## src/rtl/pipe_hazard_ctrl.sv

```systemverilog
// Stall/flush sequencer for the 5-stage pipeline: memory wait with watchdog, branch flush, load-use stall.
// Define HAZARD_PERF_CNT_EN to add saturating perf_mem_stall / perf_lu_stall / perf_flush counters.
module pipe_hazard_ctrl #(
   parameter int MEM_TIMEOUT = 15,
   parameter int WAIT_W      = 4
) (
   input  logic       clock,
   input  logic       reset,
   input  logic [4:0] id_rs,
   input  logic [4:0] id_rt,
   input  logic       id_uses_rt,
   input  logic       ex_memread,
   input  logic [4:0] ex_rt,
   input  logic       ex_branch_taken,
   input  logic       mem_req,
   input  logic       mem_ready,
   output logic       pc_we,
   output logic       ifid_we,
   output logic       ifid_flush,
   output logic       idex_we,
   output logic       idex_bubble,
   output logic       exmem_we,
   output logic       memwb_bubble,
   output logic       mem_err,
   output logic       ctrl_state
`ifdef HAZARD_PERF_CNT_EN
   ,
   output logic [15:0] perf_mem_stall,
   output logic [15:0] perf_lu_stall,
   output logic [15:0] perf_flush
`endif
);

   typedef enum logic {RUN = 1'b0, MEM_WAIT = 1'b1} ctrlState_t;

   localparam logic [WAIT_W-1:0] TIMEOUT_CNT = WAIT_W'(MEM_TIMEOUT);
   localparam logic [WAIT_W-1:0] ONE_CNT     = WAIT_W'(1);

   ctrlState_t        state, stateNext;
   logic [WAIT_W-1:0] waitCnt, waitCntNext;
   logic              memErr;
   logic              memStall, branchFlush, luStall, watchdogFire, luMatch;

   assign luMatch = ex_memread && (ex_rt != 5'd0) &&
                    ((ex_rt == id_rs) || (id_uses_rt && (ex_rt == id_rt)));

   // Event decode in priority order; branch and load-use only matter in RUN.
   always_comb begin
      stateNext    = state;
      waitCntNext  = waitCnt;
      memStall     = 1'b0;
      branchFlush  = 1'b0;
      luStall      = 1'b0;
      watchdogFire = 1'b0;
      case (state)
         RUN: begin
            if (mem_req && !mem_ready) begin
               memStall    = 1'b1;
               stateNext   = MEM_WAIT;
               waitCntNext = ONE_CNT;
            end else if (ex_branch_taken) begin
               branchFlush = 1'b1;
            end else if (luMatch) begin
               luStall = 1'b1;
            end
         end
         MEM_WAIT: begin
            if (mem_ready) begin
               stateNext   = RUN;
               waitCntNext = '0;
            end else if (waitCnt == TIMEOUT_CNT) begin
               watchdogFire = 1'b1;
               stateNext    = RUN;
               waitCntNext  = '0;
            end else begin
               memStall = 1'b1;
               if (waitCnt != '1) waitCntNext = waitCnt + ONE_CNT;
            end
         end
      endcase
   end

   always_comb begin
      pc_we        = 1'b1;
      ifid_we      = 1'b1;
      ifid_flush   = 1'b0;
      idex_we      = 1'b1;
      idex_bubble  = 1'b0;
      exmem_we     = 1'b1;
      memwb_bubble = 1'b0;
      if (reset) begin
         pc_we        = 1'b0;
         ifid_we      = 1'b0;
         idex_we      = 1'b0;
         exmem_we     = 1'b0;
         idex_bubble  = 1'b1;
         memwb_bubble = 1'b1;
      end else if (memStall) begin
         pc_we        = 1'b0;
         ifid_we      = 1'b0;
         idex_we      = 1'b0;
         exmem_we     = 1'b0;
         memwb_bubble = 1'b1;
      end else if (branchFlush) begin
         ifid_flush  = 1'b1;
         idex_bubble = 1'b1;
      end else if (luStall) begin
         pc_we       = 1'b0;
         ifid_we     = 1'b0;
         idex_bubble = 1'b1;
      end
   end

   always_ff @(posedge clock or posedge reset) begin
      if (reset) begin
         state   <= RUN;
         waitCnt <= '0;
         memErr  <= 1'b0;
      end else begin
         state   <= stateNext;
         waitCnt <= waitCntNext;
         memErr  <= memErr | watchdogFire;
      end
   end

   assign mem_err    = memErr;
   assign ctrl_state = state;

`ifdef HAZARD_PERF_CNT_EN
   always_ff @(posedge clock or posedge reset) begin
      if (reset) begin
         perf_mem_stall <= '0;
         perf_lu_stall  <= '0;
         perf_flush     <= '0;
      end else begin
         if (memStall && perf_mem_stall != 16'hFFFF) perf_mem_stall <= perf_mem_stall + 16'd1;
         if (luStall && perf_lu_stall != 16'hFFFF)   perf_lu_stall  <= perf_lu_stall + 16'd1;
         if (branchFlush && perf_flush != 16'hFFFF)  perf_flush     <= perf_flush + 16'd1;
      end
   end
`endif

endmodule

```

## config.mk

```make
export PLATFORM = asap7
export DESIGN_NAME = pipe_hazard_ctrl
export DESIGN_NICKNAME = d
export VERILOG_FILES = /design/src/rtl/pipe_hazard_ctrl.sv
export SDC_FILE = /design/constraint.sdc
export NUM_CORES = 1
export LEC_CHECK = 0
export BUFFER_PORTS_ARGS = -buffer_cell BUFx4_ASAP7_75t_R
export CAP_MARGIN = 5
export CORE_AREA = 1 1 5.1 5.3
export CORNER = BC
export CTS_BUF_LIST = BUFx4_ASAP7_75t_R
export DETAILED_ROUTE_END_ITERATION = 7
export DIE_AREA = 0 0 6.1 6.3
export PLACE_DENSITY = 0.8
export SETUP_SLACK_MARGIN = 5.0
export SYNTH_ARGS = -nofsm -noshare
export SYNTH_HDL_FRONTEND = slang
export SYNTH_SLANG_ARGS = --single-unit
```

## constraint.sdc

```tcl
# times in ps, capacitances in fF
create_clock -name clock -period 330 [get_ports clock]
set_input_delay 66 -clock clock [delete_from_list [all_inputs] [get_ports clock]]
set_output_delay 66 -clock clock [all_outputs]
set_load 10 [all_outputs]
```

==> results of run 1 <==
## kinds of logic (layout without fill, tap and decap cells)
logic type,after synthesis,after routing
simple gates,14,14
buf+inv,13,43
compound gates,11,11
xor+xnor,11,11
flops,6,6
other cells,1,6
## sequential cells by signal (all words and copies together) (netlist names)
| signal | flops |
|---|---|
| ctrl_state | 1 |
| mem_err | 1 |
| waitCnt | 4 |
## layout make-up
cell class,count,area (um2)
clock buffer,3,0.306
fill,92,4.68
inverter,10,0.496
multi-input combinational,36,4.45
sequential,6,2.27
tap,30,0.875
tie,6,0.262
timing repair buffer,30,3.06
## power breakdown
group	switching, uW	internal [uW]	leakage (uW)
sequential	3.31	23.1	0.000666
clock	9.57	21.6	0.000228
combinational	21.5	25.5	0.00604
total	34.4	70.1	0.00694
## placed cells by master (no fill, tap or decap)
cell / synthesis / layout
OR2x2: 1 / 1
AND4x1: 2 / 2
AO21x1: 3 / 3
XNOR2x2: 10 / 10
BUFx4: 0 / 33
INVx1: 8 / 8
AOI211x1: 1 / 1
INVx2: 1 / 1
AND3x1: 1 / 1
NAND2x1: 2 / 2
AO221x1: 1 / 1
AOI21x1: 1 / 1
AND2x2: 1 / 1
NOR2x1: 1 / 1
XOR2x2: 1 / 1
NOR2x2: 1 / 1
INVx4: 1 / 1
OR5x1: 2 / 2
DFFASRHQNx1: 6 / 6
TIEHIx1: 1 / 6
OR3x1: 2 / 2
AO32x1: 3 / 3
AND5x1: 1 / 1
OA211x2: 2 / 2
## metal layers
metal,part of all wire,up-vias
M1,-,256
M6,0,0
M4,0.15,20
M7,0,-
M5,0.093,0
M3,0.46,52
M2,0.29,327
## how the worst max path moves through the flow
stage	to	cells past startpoint	slack, ps	startpoint
floorplan	pc_we	5	38	ctrl_state
detailed placement	pc_we	6	69	ex_rt[4]
CTS	pc_we	4	64	ctrl_state
finish	pc_we	4	63	ctrl_state
global route	ifid_we	5	57	ctrl_state
global placement	pc_we	6	70	ex_rt[4]
## stage by stage
stage | setup WS (ps) | power, uW | area [um2] | utilization
5_1_grt | 57.0 | 108 | 11.7 | 0.715
3_3_place_gp | 70.3 | 73.5 | 11.4 | 0.696
3_5_place_dp | 69.5 | 73.8 | 11.4 | 0.696
4_1_cts | 64.0 | 105 | 11.7 | 0.715
2_1_floorplan | 38.0 | 58.2 | 7.77 | -
6_report | 63.1 | 105 | 11.7 | 0.715
==> results.md, run 1 <==
* Worst-path fanout max at 5
* VDD IR max at 0.00255 V
* Synthesized cell area at 7.55 um2
* Share of the synthesized area in the top cell type at 0.301
* Startpoint types: register
* Hold Crit Depth at 1
* GRT busiest layer: M3
* Slew HR at 0.867
* DR iter-0 viols at 0
* Max incr delay on CP at 54 ps
* Placed Cells at 118
* WL/cell at between 1 and 1.5 um
* Skew final at roughly 0.94 ps
* Synth top area cells: DFFASRHQNx1, XNOR2x2, AO32x1
* H-Tree Depth at 1
* Worst endpoint required time at 264 ps
* FMAX at 3750 MHz
* Final hold vios at 0
* Largest net degree at the start of global routing at 8
* Hold Path Class: reg2reg
* Crit-path slowest cell: DFFASRHQNx1
* Final hold slack at between 30 and 40 ps
* Final setup viols at 0
* Via count at 655
* Worst Path Buf+Inv at 1
* First-pass GRT wire length at about 260 um
* Max clock buf depth at 2
* Clk sink count at 6
* Top-count cell post-synth: XNOR2x2
* Hold Path Sink: mem_err
* Max Cap Viol at 0
* PwrDens at slightly below 9000 nW/um2
* Clock Pin Slew Worst Setup and Hold Paths at about 8.5 ps
* Synth area leader: DFFASRHQNx1
* Core Region at approximately 16 um2
* Post-synthesis compound-gate area fraction at 0.170
* Slew Viols, Final at 0
* GRT Util Overall at 0.0545
* Flop-to-flop setup slack at 185 ps
* Detail Placement HPWL at around 140 um
* Wl on M2 at 44 um
* Share of layout cells above drive strength 1 at 0.560
* WL M3 at 69 um
* I/O pin total at 31
* Vias per cell at between 5 and 6
* Fin cells at 121
* Final ANT Viol Nets at 0
* Number of global-route vias before repair at just under 700
* Arrival time at the worst endpoint at 201 ps
* Reg-to-Reg End: mem_err
* Final critical-path share of the clock period at 0.809
* Starting Density at 0.460
* Average cell area after synthesis at 0.135 um2
* Xor and xnor area share after synthesis at 0.234
* Synth Instances at 56
* Post-CTS Setup Inserts at 0
* Crit end category: output pin
* Ant. Diodes at 0
* Total wire length at 150 um
* Clock root cell: BUFx4
* Minimum clock period at 267 ps
* Total gr overflow at 0
* Adder-cell share of the synthesized area at 0
* Routability cong. at 0.480
* DRC errors left at 0
* R2R Path Start: waitCnt[0]
* Cts hold-fix bufs at 0
* I/O Buffers at 30
* Register area share after synthesis at 0.301
* Largest family of logic cells by synthesized area: XOR/XNOR gates
* Synth cell count leaders: XNOR2x2, INVx1, DFFASRHQNx1
* Die height at 6.30 um
* TritonCTS clock tree: done
* Crit-path cells: OR5x1, OA211x2, AOI211x1, BUFx4
* RSZ-0062 raised after global routing: no
* Synth warn at 1
* Die area at 38.4 um2
* Chip width at 6.10 um
* DR WL M4 at about 22 um
* M3 usage at 0.102
* Simple-Gate Fraction of Synth Area at 0.185
* R2r worst-path depth at 4
* Outcome: complete, no violations
* Worst setup path category: reg2out
* Final nets at about 120
* Worst-skew pair later-pin latency at 34 ps
* # rows at 15
* Leak pwr at 0.00694 uW
* CTS resizes at 0
* Main synth FF type: DFFASRHQNx1
* Beginning of the worst hold path: mem_err
* Synth Register Bits at 6
* M2 global-route usage at 0.0888
* Crit-path leading delay family: flip-flops
* Asr flop ratio synth at 1.00
* Number of distinct library cells after synthesis at 25
* Fin Setup TNS at 0 ps
* Drt pass-1 iters at 1
* Slew @ Worst Pin at approximately 43 ps
* Total CTS buffers at 3
* Layout area overhead at 55.2%
* Grt M4 use at 0.0459
(Power assumes the default switching activity.)
==> run 2: changes to the inputs <==
Settings changed: CORE_AREA 1 1 5.1 5.3 to default, CORE_UTILIZATION from default to 42, DIE_AREA 0 0 6.1 6.3 to default, PLACE_DENSITY 0.8 to 0.77.
Clock period 330 ps to 239 ps, I/O delays scaled along.
==> results.md, run 2 (synthesis gave the netlist of run 1 again) <==
* GRT Util Overall at 0.0623 (+0.00779)
* Detail Placement HPWL at 148 um (+7.5%)
* Layout area overhead at 65.3%
* H-Tree Depth at 1 (unchanged)
* Fillers at 84 (-8.7%)
* Vias per cell at 5.42 (about the same)
* Ant. Diodes at 0 (unchanged)
* Via count at 688 (+5.0%)
* Worst-skew pair later-pin latency at 34 ps (about the same)
* Final setup viols at 0 (unchanged)
* Max Cap Viol at 0 (unchanged)
* Share of layout cells above drive strength 1 at 0.588 (+0.0272)
* Max clock buf depth at 2 (unchanged)
* Fin area at 12.5 um2 (+6.5%)
* Final ANT Viol Nets at 0 (unchanged)
* Outcome: complete, no violations
* Minimum clock period at 238 ps
* Slew Viols, Final at 0 (unchanged)
* I/O pin total at 31 (unchanged)
* Arrival time at the worst endpoint at 190 ps (-11 ps)
* Chip width at 6.24 um (+2.3%)
* Final nets at 121 (+5.2%)
* Worst setup path category: reg2out
* I/O Buffers at 30 (unchanged)
* Reg-to-Reg End: mem_err
* Biggest register: waitCnt
* Number of global-route vias before repair at 702 (+4.0%)
* Worst-path fanout max at 5 (unchanged)
* Routability cong. at 0.477 (-0.63%)
* First-pass GRT wire length at 287 um (+9.1%)
* Leak pwr at 0.00780 uW (+12%)
* DRC errors left at 0 (unchanged)
* Final critical-path share of the clock period at 0.995
* Placed Area at 11.4 um2 (+0.13%)
* Clock Pin Slew Worst Setup and Hold Paths at 9 ps (about the same)
* Die area at 38.9 um2 (+1.3%)
* Most common cell after layout, fill and taps aside: BUFx4
* R2R Path Start: waitCnt[0]
* Total gr overflow at 0 (unchanged)
* Crit end category: output pin
* PwrDens at 12300 nW/um2 (+38%)
* Commonest cells after routing, fill and taps aside: BUFx4, XNOR2x2, INVx1
* TritonCTS clock tree: done
* Startpoint types: register
* Pwr Total at 154 uW (+47%)
* Slew @ Worst Pin at 43.2 ps (+0.613 ps)
* DR iter-0 viols at 6 (+6)
* Slew HR at 0.865 (-0.00192)
* Core Region at 17.1 um2 (+4.0%)
* Die height at 6.24 um (-0.95%)
* VDD IR max at 0.00467 V (+83%)
* WL/cell at 1.42 um (+14%)
* Clock root cell: BUFx4
* Starting Density at 0.443 (-0.0177)
* # rows at 15 (unchanged)
* Largest net degree at the start of global routing at 8 (unchanged)
* Drt pass-1 iters at 3 (+2)
* Skew final at 0.908 ps (-0.0316 ps)
* Clk sink count at 6 (unchanged)
* Largest register FFs at 4 (unchanged)
* Cts hold-fix bufs at 0 (unchanged)
* Hold Path Class: in2async
* Final hold vios at 0 (unchanged)
* RSZ-0062 raised after global routing: yes
* Flop-to-flop setup slack at 89 ps (-96 ps)
* R2r worst-path depth at 5 (+1)
* Total CTS buffers at 3 (unchanged)
* Worst endpoint required time at 191 ps (-73 ps)
* FMAX at 4210 MHz
* Total wire length at 180 um (+20%)
run 2: worst max path at each step:
stage / start / endpoint / slack, ps / depth (start not counted)
after floorplan: ctrl_state / pc_we / -24 / 5
after global placement: ex_rt[4] / ifid_we / 14 / 6
after detailed placement: ex_rt[4] / ifid_we / 12 / 6
after CTS: ctrl_state / ifid_we / 0.6 / 6
after global routing: ctrl_state / ifid_we / -2 / 6
final: ctrl_state / ifid_we / 1 / 6
run 2: metal layers:
metal | vias up | track usage | routed length [um] | part of all wire
M1 | 268 | - | - | -
M2 | 345 | 0.108 | 55 | 0.31
M3 | 56 | 0.124 | 86 | 0.48
M4 | 19 | 0.0394 | 21 | 0.12
M5 | 0 | 0.0368 | 18 | 0.10
M6 | 0 | 0 | 0 | 0
M7 | - | 0 | 0 | 0
run 2: stage by stage:
stage | instances | worst slack, ps | hold slack, ps | setup TNS, ps | utilization
floorplan | 61 | -23.9 | 35.9 | -23.9 | -
global placement | 118 | 14.5 | 37.3 | 0 | 0.670
detailed placement | 118 | 11.5 | 37.6 | 0 | 0.670
CTS | 126 | 0.622 | 30.3 | 0 | 0.723
global route | 127 | -2.38 | 31.8 | -4.53 | 0.732
finish | 127 | 1.28 | 31.0 | 0 | 0.732
run 2: report_power, final:
part           switching, uW  internal (uW)
registers               2.11           31.8
clock network           13.6           29.8
logic                   34.9           41.8
total                   50.6            103
run 2: critical path: stages, from the launching register on:
cell	delay [ps]
DFFASRHQNx1	45
BUFx6f	17
INVx4	5
AOI21x1	15
AND4x1	28
AOI211x1	17
BUFx5	27
run 2: final cells by class:
| type | instances | area, um2 | area share |
|---|---|---|---|
| multi-input combinational | 36 | 4.45 | 0.356 |
| timing repair buffer | 36 | 3.79 | 0.304 |
| sequential | 6 | 2.27 | 0.182 |
| tap | 30 | 0.875 | 0.0701 |
| inverter | 10 | 0.525 | 0.0421 |
| clock buffer | 3 | 0.306 | 0.0245 |
| tie | 6 | 0.262 | 0.0210 |
run 2: what timing repair did:
item | CTS | global route
setup buffers | 5 | 1
pin swaps | 3 | 3
setup endpoints to repair | 6 | 6
gates resized for setup | 9 | 2
==> run 3: changes to the inputs <==
Settings changed: CORE_AREA from default to 1 1 5.1 5.3, CORE_UTILIZATION 42 to default, DIE_AREA from default to 0 0 6.1 6.3, PLACE_DENSITY 0.77 to 0.8.
Clock period 239 ps to 300 ps, I/O delays scaled along.
==> results.md, run 3 (synthesis gave the netlist of run 1 again) <==
* VDD IR max at 0.00248 V (-47%)
* Clock root cell: BUFx4
* Final nets at 115 (-5.0%)
* Number of global-route vias before repair at 680 (-3.1%)
* Total internal power at 77.2 uW (-25%)
* Clock Pin Slew Worst Setup and Hold Paths at 8 ps (about the same)
* Post-CTS Setup Inserts at 0 (-5)
* Via count at 634 (-7.8%)
* Final hold slack at 38.0 ps (+7.02 ps)
* Pwr Total at 115 uW (-25%)
* CTS resizes at 0 (-9)
* TritonCTS clock tree: done
* Worst endpoint required time at 240 ps (+49 ps)
* I/O Buffers at 30 (unchanged)
* Total gr overflow at 0 (unchanged)
* Cts hold-fix bufs at 0 (unchanged)
* Worst setup path category: reg2out
* Detail Placement HPWL at 136 um (-7.9%)
* Core Region at 16.4 um2 (-3.8%)
* Layout area overhead at 55.2%
* Clk sink count at 6 (unchanged)
* WL M3 at 67 um (-22%)
* WL/cell at 1.23 um (-13%)
* FMAX at about 3800 MHz
* DR iter-0 viols at 11 (+5)
* DRC errors left at 0 (unchanged)
* Total CTS buffers at 3 (unchanged)
* Drt pass-1 iters at 2 (-1)
* Fin Setup TNS at 0 ps (unchanged)
* Hold Path Class: reg2reg
* Final hold vios at 0 (unchanged)
* Vias per cell at 5.24 (-3.3%)
* PwrDens at 9790 nW/um2 (-21%)
* Starting Density at 0.460 (+0.0177)
* Switching Fraction at 0.328 (-0.000908)
* Largest register FFs at 4 (unchanged)
* Post-layout util at 0.715 (-0.0170)
* Most common cell after layout, fill and taps aside: BUFx4
* Fin cells at 121 (-4.7%)
* Crit end category: output pin
* First-pass GRT wire length at 264 um (-8.0%)
* Arrival time at the worst endpoint at 201 ps (+11 ps)
* Biggest register: waitCnt
* Max Cap Viol at 0 (unchanged)
* Combinational power share at 0.451 (-0.047)
* RSZ-0062 raised after global routing: no
* Routability cong. at 0.480 (+0.63%)
* Die area at 38.4 um2 (-1.3%)
* Final setup viols at 0 (unchanged)
* I/O pin total at 31 (unchanged)
* Power share of the clock group at 0.297 (+0.015)
* Slew HR at 0.869 (+0.00402)
* Minimum clock period at 261 ps
* Slew Viols, Final at 0 (unchanged)
* Psw at 37.6 uW (-26%)
* Skew final at 0.813 ps (-0.0948 ps)
* Worst-path fanout max at 5 (unchanged)
* H-Tree Depth at 1 (unchanged)
* Die height at 6.30 um (+0.96%)
* Wl on M2 at 45 um (-18%)
* DR WL M4 at 22 um (+4.8%)
* Final critical-path share of the clock period at 0.869
* Fillers at 96 (+14%)
* Leak pwr at 0.00694 uW (-11%)
* # rows at 15 (unchanged)
* GRT Util Overall at 0.0543 (-0.00799)
* Placed Cells at 118 (unchanged)
* Largest net degree at the start of global routing at 8 (unchanged)
* Sequential share of power at 0.253 (+0.032)
* Total wire length at 149 um (-17%)
* Startpoint types: register
* Outcome: complete, no violations
* Max clock buf depth at 2 (unchanged)
* Chip width at 6.10 um (-2.2%)
* Final ANT Viol Nets at 0 (unchanged)
* Slew @ Worst Pin at 41.9 ps (-1.29 ps)
* Commonest cells after routing, fill and taps aside: BUFx4, XNOR2x2, INVx1
* Share of layout cells above drive strength 1 at 0.560 (-0.0272)
* Worst-skew pair later-pin latency at 34 ps (about the same)
* Ant. Diodes at 0 (unchanged)
run 3: path summary, 6_finish.rpt:
check / startpoint / endpoint / slack, ps / cells after the start
max: ctrl_state / memwb_bubble / 39 / 5
min: mem_err / mem_err / 38 / 1
max reg2reg: waitCnt[0] / mem_err / 156 / 4
min reg2reg: mem_err / mem_err / 38 / 1
max in group asynchronous: reset / waitCnt[0] / 246 / 2
min in group asynchronous: reset / waitCnt[3] / 43 / 2
run 3: routing by layer:
layer / up-vias / share of wire / GRT usage
M3: 41 / 0.45 / 0.100
M1: 256 / - / -
M5: 0 / 0.094 / 0.0316
M7: - / 0 / 0
M2: 318 / 0.30 / 0.0888
M4: 19 / 0.15 / 0.0505
M6: 0 / 0 / 0
run 3: power by group through the flow:
stage	clock network, uW	registers (uW)	logic (uW)
after floorplan	0	28.9	35.1
after global placement	0	29.2	51.6
after detailed placement	0	29.4	51.8
after CTS	34.5	29.0	51.9
after global routing	35.8	29.2	53.4
final	34.1	29.0	51.7
run 3: stage by stage:
stage	instance area, um2	worst slack (ps)
after floorplan	7.77	14.0
after global placement	11.4	52.3
after detailed placement	11.4	51.6
after CTS	11.7	39.7
after global routing	11.7	34.2
final	11.7	39.4
run 3: final cells by class:
class / instances / area (um2) / area share
tap: 30 / 0.875 / 0.0746
tie: 6 / 0.262 / 0.0224
timing repair buffer: 30 / 3.06 / 0.261
inverter: 10 / 0.496 / 0.0423
multi-input combinational: 36 / 4.45 / 0.379
clock buffer: 3 / 0.306 / 0.0261
sequential: 6 / 2.27 / 0.194
run 3: worst max-delay path, stage by stage, from the launching register on:
cell         delay (ps)
DFFASRHQNx1          54
OR5x1                35
OA211x2              32
NOR2x2               14
INVx4                 5
BUFx4                24
